**config.mk**
```make
export PLATFORM = asap7
export DESIGN_NAME = hazard_forward_unit
export DESIGN_NICKNAME = d
export VERILOG_FILES = /design/src/rtl/hazard_pkg.sv /design/src/rtl/fwd_select.sv /design/src/rtl/hazard_forward_unit.sv
export SDC_FILE = /design/constraint.sdc
export NUM_CORES = 1
export LEC_CHECK = 0
export BUFFER_PORTS_ARGS = -buffer_cell BUFx3_ASAP7_75t_R
export CAP_MARGIN = 40
export CORE_ASPECT_RATIO = 2
export CORE_UTILIZATION = 54
export CORNER = WC
export DETAILED_ROUTE_END_ITERATION = 10
export PLACE_DENSITY = 0.91
export SLEW_MARGIN = 20
export SYNTH_ARGS = -nofsm -noshare
export SYNTH_HDL_FRONTEND = slang
export SYNTH_HIERARCHICAL = 1
export SYNTH_MINIMUM_KEEP_SIZE = 0
export SYNTH_SLANG_ARGS = --single-unit
export TNS_END_PERCENT = 20
```
**constraint.sdc**
```tcl
# times in ps, capacitances in fF
create_clock -name clk -period 1440 [get_ports clk]
set_input_delay 432 -clock clk [delete_from_list [all_inputs] [get_ports clk]]
set_output_delay 432 -clock clk [all_outputs]
set_load 1 [all_outputs]
```
**src/rtl/hazard_pkg.sv**
```systemverilog
// Shared types and helpers for the hazard/forwarding unit: scoreboard slot record,
// safe clog2 width helper and default datapath sizes.
package hazard_pkg;

  localparam int XLEN_DEF     = 32;
  localparam int NUM_REGS_DEF = 32;
  // Slot rd field is sized for up to 256 architectural registers.
  localparam int RD_W         = 8;

  typedef struct packed {
    logic            valid;
    logic [RD_W-1:0] rd;
    logic            reg_write;
    logic            is_load;
  } slot_t;

  function automatic int clog2_safe(input int n);
    return (n <= 2) ? 1 : $clog2(n);
  endfunction

endpackage

```
**src/rtl/fwd_select.sv**
```systemverilog
// Youngest-producer priority encoder for one decode source operand.
module fwd_select
  import hazard_pkg::*;
#(
  parameter int DEPTH      = 3,
  parameter int LOAD_STAGE = 1,
  parameter int SELW       = clog2_safe(DEPTH)
) (
  input  slot_t [DEPTH-1:0] i_slots,
  input  logic [RD_W-1:0]   i_rs,
  input  logic              i_rs_used,
  input  logic              i_id_valid,
  output logic              o_hit,
  output logic [SELW-1:0]   o_sel,
  output logic              o_not_ready
);

  logic            w_found;
  logic            w_ready;
  logic [SELW-1:0] w_sel;

  // Scan oldest to youngest so the lowest matching index is the one that sticks.
  always_comb begin
    w_found = 1'b0;
    w_ready = 1'b0;
    w_sel   = '0;
    for (int i = DEPTH - 1; i >= 0; i--) begin
      if (i_slots[i].valid && i_slots[i].reg_write && (i_slots[i].rd == i_rs) &&
          (i_rs != '0) && i_rs_used && i_id_valid) begin
        w_found = 1'b1;
        w_sel   = SELW'(i);
        w_ready = !i_slots[i].is_load || (i >= LOAD_STAGE);
      end
    end
  end

  assign o_hit       = w_found && w_ready;
  assign o_sel       = (w_found && w_ready) ? w_sel : '0;
  assign o_not_ready = w_found && !w_ready;

endmodule

```
**src/rtl/hazard_forward_unit.sv**
```systemverilog
// Load-use hazard detection and rs1/rs2 operand forwarding from a DEPTH-slot scoreboard.
// Optional HAZARD_PERF_EN adds saturating stall/forward event counters.
module hazard_forward_unit
  import hazard_pkg::*;
#(
  parameter  int XLEN       = XLEN_DEF,
  parameter  int NUM_REGS   = NUM_REGS_DEF,
  parameter  int DEPTH      = 3,
  parameter  int LOAD_STAGE = 1,
  localparam int AW         = clog2_safe(NUM_REGS),
  localparam int SELW       = clog2_safe(DEPTH)
) (
  input  logic                  clk,
  input  logic                  reset,
  input  logic                  id_valid,
  input  logic [AW-1:0]         id_rs1,
  input  logic [AW-1:0]         id_rs2,
  input  logic                  id_rs1_used,
  input  logic                  id_rs2_used,
  input  logic [AW-1:0]         id_rd,
  input  logic                  id_reg_write,
  input  logic                  id_is_load,
  input  logic                  flush,
  input  logic [DEPTH*XLEN-1:0] stage_data,
  output logic                  stall,
  output logic                  fwd_rs1_hit,
  output logic                  fwd_rs2_hit,
  output logic [SELW-1:0]       fwd_rs1_sel,
  output logic [SELW-1:0]       fwd_rs2_sel,
  output logic [XLEN-1:0]       fwd_rs1_data,
  output logic [XLEN-1:0]       fwd_rs2_data,
  output logic [DEPTH-1:0]      slot_valid
`ifdef HAZARD_PERF_EN
  ,
  output logic [31:0]           perf_stall_cnt,
  output logic [31:0]           perf_fwd_cnt
`endif
);

  logic [DEPTH-1:0]           r_vld;
  logic [DEPTH-1:0][RD_W-1:0] r_rd;
  logic [DEPTH-1:0]           r_rw;
  logic [DEPTH-1:0]           r_ld;
  slot_t [DEPTH-1:0]          w_slots;
  logic [XLEN-1:0]            w_stage [DEPTH];
  logic                       w_accept;
  logic                       w_hit1, w_hit2, w_nr1, w_nr2;
  logic [SELW-1:0]            w_sel1, w_sel2;

  always_comb begin
    for (int i = 0; i < DEPTH; i++) begin
      w_slots[i] = '{valid: r_vld[i], rd: r_rd[i], reg_write: r_rw[i], is_load: r_ld[i]};
      w_stage[i] = stage_data[i*XLEN +: XLEN];
    end
  end

  fwd_select #(.DEPTH(DEPTH), .LOAD_STAGE(LOAD_STAGE), .SELW(SELW)) u_sel_rs1 (
    .i_slots     (w_slots),
    .i_rs        (RD_W'(id_rs1)),
    .i_rs_used   (id_rs1_used),
    .i_id_valid  (id_valid),
    .o_hit       (w_hit1),
    .o_sel       (w_sel1),
    .o_not_ready (w_nr1)
  );

  fwd_select #(.DEPTH(DEPTH), .LOAD_STAGE(LOAD_STAGE), .SELW(SELW)) u_sel_rs2 (
    .i_slots     (w_slots),
    .i_rs        (RD_W'(id_rs2)),
    .i_rs_used   (id_rs2_used),
    .i_id_valid  (id_valid),
    .o_hit       (w_hit2),
    .o_sel       (w_sel2),
    .o_not_ready (w_nr2)
  );

  // A flushed decode instruction is dead, so it can never hold the pipe.
  assign stall        = (w_nr1 || w_nr2) && !flush;
  assign w_accept     = id_valid && !stall && !flush;
  assign fwd_rs1_hit  = w_hit1;
  assign fwd_rs2_hit  = w_hit2;
  assign fwd_rs1_sel  = w_sel1;
  assign fwd_rs2_sel  = w_sel2;
  assign fwd_rs1_data = w_hit1 ? w_stage[w_sel1] : '0;
  assign fwd_rs2_data = w_hit2 ? w_stage[w_sel2] : '0;
  assign slot_valid   = r_vld;

  // Slot occupancy: always shifts; a stall only bubbles slot 0.
  always_ff @(posedge clk) begin
    if (reset) begin
      r_vld <= '0;
    end else begin
      r_vld[0] <= w_accept;
      for (int i = 1; i < DEPTH; i++) r_vld[i] <= r_vld[i-1];
    end
  end

  // Slot payload is qualified by r_vld and needs no reset.
  always_ff @(posedge clk) begin
    r_rd[0] <= RD_W'(id_rd);
    r_rw[0] <= id_reg_write;
    r_ld[0] <= id_is_load;
    for (int i = 1; i < DEPTH; i++) begin
      r_rd[i] <= r_rd[i-1];
      r_rw[i] <= r_rw[i-1];
      r_ld[i] <= r_ld[i-1];
    end
  end

`ifdef HAZARD_PERF_EN
  logic [31:0] r_stall_cnt;
  logic [31:0] r_fwd_cnt;
  logic        w_fwd_evt;

  assign w_fwd_evt = (w_hit1 || w_hit2) && !stall && !flush;

  always_ff @(posedge clk) begin
    if (reset) begin
      r_stall_cnt <= '0;
      r_fwd_cnt   <= '0;
    end else begin
      if (stall && (r_stall_cnt != 32'hFFFF_FFFF)) r_stall_cnt <= r_stall_cnt + 32'd1;
      if (w_fwd_evt && (r_fwd_cnt != 32'hFFFF_FFFF)) r_fwd_cnt <= r_fwd_cnt + 32'd1;
    end
  end

  assign perf_stall_cnt = r_stall_cnt;
  assign perf_fwd_cnt   = r_fwd_cnt;
`endif

endmodule

```
---- After elaboration in Yosys (flattened, before gate mapping) ----
Index checks and enable logic that the tools add are counted.
word-level totals
  bits in read-only memories .............. 0
  bits of input ports ..................... 119
  bits in latches ......................... 0
  memories kept ........................... 0
  output and inout port bits .............. 74
  word-level logic and storage cells ...... 82
  register bits after elaboration ......... 22
  bits in writable memories ............... 0
operators by class
  magnitude comparators ................... 2
  mux-type cells .......................... 24
  reduce and logical (&&, ||, !) cells .... 42
  divide/modulo/power cells ............... 0
  multiply operators ...................... 0
  equality and inequality tests ........... 6
  add/subtract/negate cells ............... 0
  bitwise logic cells ..................... 2
  shift operators ......................... 0
operators with widths
  operator                                     number
  32-bit 2-to-1 mux                            6
  32-bit binary-select mux with 2-bit select   2
  1-bit logical AND                            34
  5-bit equality test                          6
  2-bit 2-to-1 mux                             8
  8-bit nonzero test                           2
  1-bit 2-to-1 mux                             8
  3-bit >= comparator (second input constant)  2
  2-bit inverter with 3-bit output             2
  1-bit logical NOT                            5
  1-bit logical OR                             1

---- Longest topological paths before layout ----
Gate-level depths: netlist of run 1.
  depth in word-level cells ............... 15
  gate-level depth with buffers ........... 11
  mapped depth without buffers ............ 9

---- Hierarchy ----
Netlist of run 1, hierarchy kept.
by module, submodules not included
  module               sequential area each (sq um)  cells each  times used  area an instance (sq um)
  hazard_forward_unit  6.998                         385         1           40.707
  fwd_select           0.000                         49          2           6.124

---- Least setup slack after synthesis of run 1 ----
OpenSTA, ideal clock, no wires.
  kind .................................... in2out
  start ................................... input id_rs1[0]
  end ..................................... output fwd_rs1_data[2]
  buffers on the path ..................... 2
  cell stages on the path ................. 10
  arrival time ............................ 835.7 ps
  data required time ...................... 1008.0 ps
  path slack .............................. 172.3 ps
  cells stage by stage .................... OR4x1 OA211x2 AND4x2 NAND2x2 AND3x2 INVx2 BUFx2 AO21x1 OA211x2 BUFx6f
on the way
  cells in the longest elaborated chain, start to end .. 15
  elaborated cells on any way between the ends .. 30
  classes of those cells .................. eq/ne (3); mux (12); bitwise (1); reduce/logical (14)
RTL lines
  item                                                      line                       source
  start, declared                                           hazard_forward_unit.sv:16  input logic [AW-1:0] id_rs1,
  5-bit equality test                                       fwd_select.sv:28           if (i_slots[i].valid && i_slots[i].reg_write && (i_slots[i].rd == i_rs) &&
  1-bit logical AND (2 in series)                           fwd_select.sv:28
  1-bit logical AND (2 in series)                           fwd_select.sv:29           (i_rs != '0) && i_rs_used && i_id_valid) begin
  1-bit 2-to-1 mux (3 in series)                            fwd_select.sv:28
  1-bit logical AND                                         fwd_select.sv:38           assign o_sel = (w_found && w_ready) ? w_sel : '0;
  2-bit 2-to-1 mux *                                        fwd_select.sv:38
  named net fwd_rs1_sel[1]                                  hazard_forward_unit.sv:28  output logic [SELW-1:0] fwd_rs1_sel,
  2-bit inverter with 3-bit output (not written as such) *  hazard_forward_unit.sv:84  assign fwd_rs1_data = w_hit1 ? w_stage[w_sel1] : '0;
  32-bit binary-select mux with 2-bit select *              hazard_forward_unit.sv:84
  32-bit 2-to-1 mux (not written as such) * (2 in series)   hazard_forward_unit.sv:84
  32-bit 2-to-1 mux *                                       hazard_forward_unit.sv:84
  end, declared                                             hazard_forward_unit.sv:30  output logic [XLEN-1:0] fwd_rs1_data,
Mark *: on every way through the listed nets, which the timed path passes. The rest lies on a longest branch. The select of a mux whose other input is x is not followed.

---- Final worst setup path of run 1 ----
  start ................................... input id_rs2[0]
  end ..................................... output fwd_rs2_data[5]
on the way
  cells in the longest elaborated chain, start to end .. 15
  elaborated cells on any way between the ends .. 30
  classes of those cells .................. eq/ne (3); mux (12); bitwise (1); reduce/logical (14)
RTL lines
  item                                                    line                                source
  start, declared                                         hazard_forward_unit.sv:17           input logic [AW-1:0] id_rs2,
  5-bit equality test                                     fwd_select.sv:28
  1-bit logical AND (2 in series)                         fwd_select.sv:28
  1-bit logical AND (2 in series)                         fwd_select.sv:29
  1-bit 2-to-1 mux (3 in series)                          fwd_select.sv:28
  1-bit logical AND                                       fwd_select.sv:37, fwd_select.sv:38
  2-bit 2-to-1 mux                                        fwd_select.sv:38
  2-bit inverter with 3-bit output (not written as such)  hazard_forward_unit.sv:85           assign fwd_rs2_data = w_hit2 ? w_stage[w_sel2] : '0;
  32-bit binary-select mux with 2-bit select              hazard_forward_unit.sv:85
  32-bit 2-to-1 mux (not written as such) (2 in series)   hazard_forward_unit.sv:85
  32-bit 2-to-1 mux *                                     hazard_forward_unit.sv:85
  end, declared                                           hazard_forward_unit.sv:31           output logic [XLEN-1:0] fwd_rs2_data,
Mark *: on every way between the ends. The rest lies on a longest branch, timed or not. The select of a mux whose other input is x is not followed.

==> summary by stage, run 1 <==
Synthesis
Synthesis produced a netlist whose cell count is approximately 480. The Yosys step of the flow raised 34 warnings. After synthesis, the mean cell area works out to 0.109 um^2.

The cell area that synthesis handed to floorplanning was 52.3 um^2.

Clock network
The root buffer cell chosen for the clock tree is BUFx4_ASAP7_75t_R. The number of setup buffers added after CTS is 0. The later pin in the worst-skew pair is clocked with a latency of 76 ps. The count of hold buffers inserted by post-cts repair is 0. The H-tree depth is 1. The CTS buffer count is 3. TritonCTS built the clock tree. In this run the deepest clock path goes through 2 buffers. Clock tree synthesis found a total of 22 sinks.

The clock edge transition at the registers on the reported setup and hold paths is between 30 and 40 ps. The post-cts sizing count is 0.

Layout
The filler-free cell count of the finished design is around 740. The most common library cell in the layout ignoring fill and taps is BUFx3_ASAP7_75t_R. 0 antenna diodes ended up in the layout.

The share of post-route cells with drive strength above 1 is 0.585. The library cells used most frequently in the layout, excluding fill and tap cells, are BUFx3_ASAP7_75t_R, AO21x1_ASAP7_75t_R, AND2x2_ASAP7_75t_R. The post-synthesis to final-layout area growth is 24.8%. After the last flow step, the layout net total stands at about 750. For this run, the share of the core covered by cells in the final layout is 0.686.

Placement
The global placement routability congestion is ~0.57. Timing analysis after detailed placement gives a worst setup slack of just under 80 ps. The cell count after placement is between 700 and 800.

The half-perimeter wire length after placement is between 1000 and 1500 um. Input and output buffers added on the ports amount to roughly 190.

STA
The max-slew headroom at the worst pin is 0.436. At the pin with the least slew margin, the transition time is 181 ps. The minimum clock period after layout is roughly 1400 ps. For the final database, setup skew stands at roughly 2.6 ps.

The final setup slack of the worst path is between 70 and 80 ps. The final clock period utilization by the worst path is 0.948. The number of setup violations in the final report is 0. Adding up every negative setup slack in the final design gives 0 ps. The number of hold violations in the final report came to 0. For this run, the top clock speed supported by timing is approximately 730 MHz. The max-slew violation count is 0. Setup repair after global routing left no endpoint under its margin.

Die
The floorplan step set the die height to 15.9 um. The floorplan row count is 51. The initial utilization of the core area, before any placement, comes to 0.549. The die area is between 100 and 150 um^2. The core area is about 95 um^2. The number of placed I/O pins is 193.

From left edge to right edge, the die measures between 8 and 9 um.

Power and ir drop
VDD sags by at most 0.175 mV. The completed layout was analyzed and its total power is 0.0400 mW. The net switching power figure is ~0.010 mW. Internal power comes to between 0.02 and 0.03 mW. For this design the static power due to leakage is ~1100 nW. The share of total power dissipated in combinational logic is 0.427. The power share of the clock group is 0.208. The power per unit of standard cell area is ~610 nW/um^2. Of the total power, the share spent switching nets is 0.256. The share of total power in sequential cells is 0.365.

Detailed routing
The final routed wire length divided by cell count is about 2.1 um. The routed via count is around 5000. The total wire length after detailed routing is roughly 1600 um. The first detailed-routing pass took 4 iterations. Dividing the detail-routed via count by the number of cells gives 6.76. In the routed design, unresolved DRC markers number 0. The number of nets with antenna violations after routing is 0. The first routing iteration left 104 violations.

Global route
The remaining global-route overflow is 0. The via count of the first global-routing pass came to just under 5000. For this run, the total global-route usage over all layers was measured as 0.129. The first-pass GRT wire length is between 2000 and 2500 um. Entering global routing, the biggest net connects 65 pins.

Critical path
The worst setup path is captured at a primary output. The element type at the critical path start is a primary input. STA puts the critical path data required time at 1008 ps. The setup path with the least slack is of type in2out. Data arrives at the worst endpoint at 934 ps.

The highest net fanout along the worst path is 33.

Job
Across the run, the number of max-cap violations was 0.

Run status
The run finished with clean final reports.

Min path
The path class of the tightest hold or removal check is reg2reg.
-- power by group through the flow --
stage	logic (mW)	registers [mW]	clock network, mW
after floorplan	0.00902	0.0150	0
after global placement	0.0164	0.0151	0
after detailed placement	0.0168	0.0151	0
after CTS	0.0168	0.0146	0.00839
after global routing	0.0176	0.0146	0.00873
final	0.0171	0.0146	0.00831
-- state kept, by name, summed over array words and instances (netlist names) --
signal and flops:
r_rd 15, slot_valid 3, r_ld 1, r_rw 3
-- metrics by stage --
step,hold slack [ps],cell area (um^2)
finish,69.0,65.3
global route,71.1,65.3
CTS,68.5,65.3
detailed placement,68.5,64.9
global placement,67.7,64.5
floorplan,67.1,54.3
-- worst paths after layout --
path / startpoint / end / slack [ps] / cells past startpoint
worst max register to register: r_rd[4] / slot_valid[0] / 1065 / 7
worst max-delay path: id_rs2[0] / fwd_rs2_data[5] / 74 / 11
worst min register to register: r_rw[1] / r_rw[2] / 69 / 1
worst min-delay path: r_rw[1] / r_rw[2] / 69 / 1
-- area by class of cell --
type	instances	area (um^2)
inverter	39	1.79
tie	48	2.10
fill	528	29.9
sequential	22	6.42
tap	102	2.97
multi-input combinational	320	34.0
clock buffer	4	0.423
timing repair buffer	200	17.6
-- per-layer routing --
layer	routed length [um]	up-vias	share of wire	track usage
M7	0	-	0	0
M6	0	2	0	0
M5	142	2	0.091	0.0671
M3	796	437	0.51	0.289
M1	-	1883	-	-
M4	195	125	0.12	0.0395
M2	427	2517	0.27	0.226
-- critical path, stage by stage --
cell                 delay, ps
BUFx3_ASAP7_75t_R           28
OR4x1_ASAP7_75t_R           58
OA211x2_ASAP7_75t_R         56
AND4x2_ASAP7_75t_R          34
NAND2x2_ASAP7_75t_R         21
AND3x2_ASAP7_75t_R          49
BUFx2_ASAP7_75t_R          100
AND2x2_ASAP7_75t_R          59
AO21x1_ASAP7_75t_R          24
AO32x1_ASAP7_75t_R          38
BUFx3_ASAP7_75t_R           30
(Power assumes the default switching activity.)
==> inputs of run 2 (changes only) <==
--- a/config.mk
+++ b/config.mk
@@ -11,7 +11,7 @@
 export CORE_UTILIZATION = 54
 export CORNER = WC
 export DETAILED_ROUTE_END_ITERATION = 10
-export PLACE_DENSITY = 0.91
+export PLACE_DENSITY = 0.95
 export SLEW_MARGIN = 20
 export SYNTH_ARGS = -nofsm -noshare
 export SYNTH_HDL_FRONTEND = slang
==> run 2 against run 1 <==
  * Via count shrank 0.48%
  * Critical path type unchanged
  * Critical endpoint is now fwd_rs2_data[7]
  * Maximum frequency shrank 0.12%
  * Hold slack gained 0.98 ps
  * Clock power shrank 2%
  * Sequential share of layout area is essentially flat
  * Critical path depth is the same
  * Global-route usage is essentially flat
  * Worst setup slack lost 1.7 ps
  * First-iteration DRC count grew 8.7%
  * Die area is the same
  * Register-to-register slack lost 5 ps
  * Sequential power is essentially flat
==> summary by stage, run 2 (synthesis gave the netlist of run 1 again) <==
Layout
The flip-flop and latch area was 6.42 um^2 (unchanged). The net count reported at finish was 752 (was 753). The finished layout cell area was 65.2 um^2 (was 65.3 um^2).

The count of antenna diodes in the layout is 0 (unchanged). The register bank with the most flops is r_rd (unchanged). The multi-input gate area in the final layout is 34.0 um^2 (unchanged).

The share of post-route cells with drive strength above 1 came to 0.584 (was 0.585). The number of flip-flops in the largest register was 15 (unchanged). The most common library cell in the layout ignoring fill and taps is BUFx3_ASAP7_75t_R (unchanged). Top library cells by usage in the layout, fill and taps aside: BUFx3_ASAP7_75t_R, AO21x1_ASAP7_75t_R, AND2x2_ASAP7_75t_R (unchanged). The post-synthesis to final-layout area growth came to 24.7% (was 24.8%). The count of filler cells inserted in the layout came to 538 (was 528). The final standard cell utilization of the core is 0.685 (was 0.686).

Detailed routing
The routed via count is 4942 (was 4966). The starting DRC count in detailed routing is 113 (was 104). The total wire length after detailed routing is 1560 um (about the same). The amount of wire on M4 after detailed routing is 191 um (was 195 um).

The via count normalized by instance count was 6.73 (was 6.76). The final routed wire length divided by cell count came to 2.12 um (about the same). The remaining design rule violation count is 0 (unchanged). The number of nets with antenna violations after routing came to 0 (unchanged).

The M2 wire length came to 422 um (was 427 um). The routed length on M3 is 801 um (was 796 um). The number of detailed-route iterations in the first pass is 4 (unchanged).

Die
The number of placed I/O pins came to 193 (unchanged). The die extent in x is 8.96 um (unchanged). The floorplan die height came to 15.9 um (unchanged).

The die area came to 143 um^2 (unchanged). The floorplan row count is 51 (unchanged). The core area is 95.2 um^2 (unchanged). The initial standard-cell utilization of the core is 0.549 (unchanged).

Global route
The remaining global-route overflow is 0 (unchanged). The via count of the first global-routing pass is 4908 (was 4806). The aggregate global-route resource usage was 0.129 (about the same). The maximum number of pins on one net before global-route repair was 65 (unchanged). The first-pass GRT wire length came to 2330 um (was 2320 um).

Run status
Run status: finished, final reports clean (unchanged).

Critical path
The number of cells on the worst reg-to-reg path is 7 (unchanged). The data arrival time at the worst-slack endpoint is 935 ps (was 934 ps). The highest net fanout along the worst path came to 33 (unchanged). The kind of critical path was in2out (unchanged). The element type at the critical path start was a primary input (unchanged). The data required time of the worst path is 1008 ps (about the same).

The type of destination of the critical path is a primary output (unchanged).

Clock network
The H-tree depth is 1 (unchanged). The number of clock sinks is 22 (unchanged). The count of hold buffers inserted by post-cts repair is 0 (unchanged).

The clock edge transition at the registers on the reported setup and hold paths was 35 ps (was 36 ps). The worst-case clock buffer depth is 2 (unchanged). The post-cts sizing count is 0 (unchanged).

The root buffer cell is BUFx4_ASAP7_75t_R (unchanged). The CTS buffer count is 3 (unchanged). The number of setup buffers added after CTS is 0 (unchanged). The clock latency at the later pin of the worst-skew pair is 76 ps (about the same).

The clock tree from TritonCTS was built (unchanged).

Power and ir drop
The net switching power figure is 0.0102 mW (about the same). The share of total power in sequential cells is 0.366 (was 0.365). The largest vdd supply drop was 0.210 mV (was 0.175 mV).

The power share of the clock group is 0.205 (was 0.208). The internal power contribution came to 0.0287 mW (about the same). The leakage power total is 1060 nW (was 1070 nW). The portion of total power attributed to combinational logic is 0.430 (was 0.427). The fraction of power spent switching nets is 0.255 (was 0.256). The power per unit of standard cell area is 612 nW/um^2 (about the same).

Min path
The kind of path behind the tightest hold check is reg2reg (unchanged). The worst hold path cell count is 1 (unchanged).

Job
The max-cap check violation count is 0 (unchanged).

STA
Unrepaired setup endpoints after global routing: no (unchanged). The transition time at the pin with the least slew margin is 183 ps (was 181 ps). The worst hold margin is 69.9 ps (was 69.0 ps). The max-slew headroom at the worst pin came to 0.428 (was 0.436). The aggregate negative setup slack is 0 ps (unchanged).

The final clock period utilization by the worst path is 0.950 (was 0.948). The number of hold violations in the final report came to 0 (unchanged). The final clock skew is 3.19 ps (was 2.63 ps). The fmax is 731 MHz (was 732 MHz). The number of setup violations in the final report is 0 (unchanged). The max-slew violation count was 0 (unchanged).

The minimum clock period after layout is 1367 ps (was 1366 ps).

Placement
The post-placement cell area is 64.8 um^2 (was 64.9 um^2). The half-perimeter wire length after placement came to 1250 um (was 1240 um). The global placement routability congestion was 0.574 (was 0.568). The count of input and output buffers is 192 (unchanged).
==> run 2: cell count changes in the layout (fill, tap and decap cells not counted), sizes merged <==
cell,before,now
BUF,204,203
==> run 2: worst max-delay path, cell delays in order <==
cell and delay [ps]:
BUFx3_ASAP7_75t_R 29, OR4x1_ASAP7_75t_R 59, OA211x2_ASAP7_75t_R 56, AND4x2_ASAP7_75t_R 34, NAND2x2_ASAP7_75t_R 21, AND3x2_ASAP7_75t_R 49, BUFx2_ASAP7_75t_R 95, AND2x2_ASAP7_75t_R 60
AO21x1_ASAP7_75t_R 25, AO32x1_ASAP7_75t_R 37, BUFx3_ASAP7_75t_R 29
==> run 2: per-layer routing <==
layer / track usage / part of all wire
M7: 0 / 0
M3: 0.292 / 0.51
M2: 0.227 / 0.27
M5: 0.0701 / 0.091
M6: 0 / 0
M4: 0.0310 / 0.12
==> run 2: final cells by class <==
class / count / share of cell area
tie cells: 48 / 0.0322
clock buffers: 4 / 0.00649
inverters: 39 / 0.0275
multi-input cells: 320 / 0.522
repair buffers: 199 / 0.268
flip-flops and latches: 22 / 0.0984
well taps: 102 / 0.0456
==> run 2: path summary, 6_finish.rpt <==
check / from / endpoint / slack (ps)
max: id_rs2[2] / fwd_rs2_data[7] / 73
min: r_rw[1] / r_rw[2] / 70
max reg2reg: r_rd[1] / slot_valid[0] / 1059
min reg2reg: r_rw[1] / r_rw[2] / 70
==> run 2: power by group through the flow <==
stage	Sequential [mW]	Clock [mW]	Combinational (mW)
6_report	0.0146	0.00816	0.0171
4_1_cts	0.0146	0.00830	0.0169
3_5_place_dp	0.0151	0	0.0168
5_1_grt	0.0146	0.00864	0.0177
2_1_floorplan	0.0150	0	0.00902
3_3_place_gp	0.0151	0	0.0165
==> run 2: metrics by stage <==
| step | power, mW | instances | worst slack, ps |
|---|---|---|---|
| final | 0.0399 | 734 | 72.5 |
| after global routing | 0.0409 | 734 | 59.2 |
| after CTS | 0.0398 | 734 | 79.1 |
| after detailed placement | 0.0318 | 730 | 79.9 |
| after global placement | 0.0315 | 728 | 83.7 |
| after floorplan | 0.0241 | 526 | 172 |
==> inputs of run 3 (changes only) <==
--- a/config.mk
+++ b/config.mk
@@ -8,10 +8,11 @@
 export BUFFER_PORTS_ARGS = -buffer_cell BUFx3_ASAP7_75t_R
 export CAP_MARGIN = 40
 export CORE_ASPECT_RATIO = 2
-export CORE_UTILIZATION = 54
+export CORE_UTILIZATION = 35
 export CORNER = WC
 export DETAILED_ROUTE_END_ITERATION = 10
-export PLACE_DENSITY = 0.95
+export HOLD_SLACK_MARGIN = 3.0
+export PLACE_DENSITY = 0.73
 export SLEW_MARGIN = 20
 export SYNTH_ARGS = -nofsm -noshare
 export SYNTH_HDL_FRONTEND = slang
==> run 3 against run 2 <==
  * Largest cell class unchanged
  * First-iteration DRC count increased by 15%
  * Sequential cell count unchanged
  * Maximum frequency decreased by 2.2%
  * Critical endpoint is now fwd_rs2_data[23]
  * Power increased by 0.19%
  * Critical path depth decreased by 1
  * Non-clock buffer count unchanged
  * Highest routed layer unchanged
==> summary by stage, run 3 (synthesis gave the netlist of run 1 again) <==
Die
The core area is 146 um^2 (was 95.2 um^2). The floorplan die height is 19.3 um (was 15.9 um). The die extent in x came to 10.6 um (was 8.96 um).

The number of placed I/O pins is 193 (unchanged). The initial standard-cell utilization of the core is 0.358 (was 0.549). The floorplan row count came to 63 (was 51). The die area is 205 um^2 (was 143 um^2).

Power and ir drop
The power per unit of standard cell area is 607 nW/um^2 (was 612 nW/um^2). The largest vdd supply drop is 0.256 mV (was 0.210 mV). The leakage power total is 1060 nW (about the same).

Min path
The kind of path behind the tightest hold check is reg2reg (unchanged).

STA
The aggregate negative setup slack is 0 ps (unchanged). Unrepaired setup endpoints after global routing: no (unchanged). The max-slew violation count came to 0 (unchanged). The minimum clock period after layout is 1399 ps (was 1367 ps). The max-slew headroom at the worst pin is 0.394 (was 0.428). The final clock period utilization by the worst path is 0.971 (was 0.950). The number of setup violations in the final report came to 0 (unchanged).

The final clock skew is 4.20 ps (was 3.19 ps). The number of hold violations in the final report was 0 (unchanged). The transition time at the pin with the least slew margin was 194 ps (was 183 ps). The fmax was 715 MHz (was 731 MHz). The worst hold margin is 69.9 ps (about the same).

Critical path
The data required time of the worst path was 1008 ps (about the same). The kind of critical path is in2out (unchanged). The element type at the critical path start was a primary input (unchanged). The type of destination of the critical path is a primary output (unchanged). The data arrival time at the worst-slack endpoint is 967 ps (was 935 ps).

The highest net fanout along the worst path came to 35 (was 33). The setup slack of the most critical reg-to-reg path came to 1066 ps (was 1059 ps).

Global route
The first-pass GRT wire length is 2400 um (was 2330 um). The aggregate global-route resource usage is 0.0921 (was 0.129). The via count of the first global-routing pass came to 4779 (was 4908). The remaining global-route overflow is 0 (unchanged). The maximum number of pins on one net before global-route repair was 65 (unchanged).

Layout
The post-synthesis to final-layout area growth is 26.0% (was 24.7%). The most common library cell in the layout ignoring fill and taps is BUFx3_ASAP7_75t_R (unchanged). The number of flip-flops in the largest register is 15 (unchanged). Top library cells by usage in the layout, fill and taps aside: BUFx3_ASAP7_75t_R, AO21x1_ASAP7_75t_R, AND2x2_ASAP7_75t_R (unchanged). The count of antenna diodes in the layout came to 0 (unchanged). The multi-input gate area in the final layout came to 34.0 um^2 (unchanged). The flip-flop and latch area was 6.42 um^2 (unchanged). The count of filler cells inserted in the layout is 798 (was 538). The register bank with the most flops is r_rd (unchanged). The share of post-route cells with drive strength above 1 came to 0.584 (unchanged). The net count reported at finish came to 752 (unchanged).

Clock network
The worst-case clock buffer depth is 2 (unchanged). The clock edge transition at the registers on the reported setup and hold paths is 36 ps (was 35 ps). The H-tree depth is 1 (unchanged). The post-cts sizing count was 0 (unchanged).

The root buffer cell is BUFx4_ASAP7_75t_R (unchanged). The number of setup buffers added after CTS is 0 (unchanged). The number of clock sinks is 22 (unchanged). The CTS buffer count is 3 (unchanged). The clock latency at the later pin of the worst-skew pair is 77 ps (was 76 ps). The clock tree from TritonCTS is built (unchanged). The count of hold buffers inserted by post-cts repair is 0 (unchanged).

Detailed routing
The number of nets with antenna violations after routing is 0 (unchanged). The final routed wire length divided by cell count came to 2.12 um (about the same). The routed via count is 4788 (was 4942). The number of detailed-route iterations in the first pass was 3 (was 4). The remaining design rule violation count is 0 (unchanged).

The starting DRC count in detailed routing is 130 (was 113). The total wire length after detailed routing is 1610 um (was 1560 um). The amount of wire on M4 after detailed routing is 186 um (was 191 um). The via count normalized by instance count was 6.32 (was 6.73).

The M2 wire length was 441 um (was 422 um). The routed length on M3 is 861 um (was 801 um).

Placement
The global placement routability congestion is 0.585 (was 0.574). The half-perimeter wire length after placement was 1330 um (was 1250 um). The count of input and output buffers is 192 (unchanged).

Job
The max-cap check violation count is 0 (unchanged).

Run status
Run status: finished, final reports clean (unchanged).
## run 3: cell types whose count changed in the layout (fill, tap and decap cells not counted)
cell / change
BUFx3_ASAP7_75t_R: -2
BUFx6f_ASAP7_75t_R: -1
BUFx2_ASAP7_75t_R: +1
BUFx5_ASAP7_75t_R: +1
BUFx4f_ASAP7_75t_R: +1
## run 3: final timing paths
check                 start                to  cells after the start
hold / removal      r_rw[1]           r_rw[2]                      1
hold reg to reg     r_rw[1]           r_rw[2]                      1
setup / recovery  id_rs2[2]  fwd_rs2_data[23]                     10
setup reg to reg    r_rd[4]     slot_valid[0]                      7
## run 3: through the flow
stage | cell area, um^2 | std cells | power, mW | util | worst slack (ps)
after global routing | 65.9 | 758 | 0.0411 | 0.451 | 21.6
after detailed placement | 65.4 | 754 | 0.0319 | 0.448 | 36.7
after floorplan | 54.3 | 526 | 0.0241 | - | 172
after global placement | 65.1 | 751 | 0.0317 | 0.446 | 44.7
after CTS | 65.9 | 758 | 0.0399 | 0.451 | 37.1
final | 65.9 | 758 | 0.0400 | 0.451 | 41.1
## run 3: cell type report
cell class,instances,area share
Clock buffer,4,0.00642
Inverter,39,0.0272
Multi-Input combinational cell,320,0.516
Sequential cell,22,0.0974
Tap cell,126,0.0558
Tie cell,48,0.0319
Timing Repair Buffer,199,0.265
## run 3: critical path: stages
cell and delay [ps]:
BUFx3_ASAP7_75t_R 28, OR4x1_ASAP7_75t_R 59, OA211x2_ASAP7_75t_R 56, AND4x2_ASAP7_75t_R 35
NAND2x2_ASAP7_75t_R 22, AND3x2_ASAP7_75t_R 50, INVx2_ASAP7_75t_R 68, AND2x2_ASAP7_75t_R 110
AO32x1_ASAP7_75t_R 72, BUFx3_ASAP7_75t_R 31
## run 3: power by group
part / switching, mW / internal [mW] / leakage, nW
logic: 0.00562 / 0.0104 / 987
clock network: 0.00442 / 0.00394 / 6.84
registers: 0.000203 / 0.0143 / 67.7
## run 3: metal layers
metal | up-vias | part of all wire | GRT usage
M6 | 0 | 0 | 0
M3 | 393 | 0.53 | 0.219
M7 | - | 0 | 0
M5 | 0 | 0.075 | 0.0414
M1 | 1881 | - | -
M4 | 103 | 0.12 | 0.0254
M2 | 2411 | 0.27 | 0.155
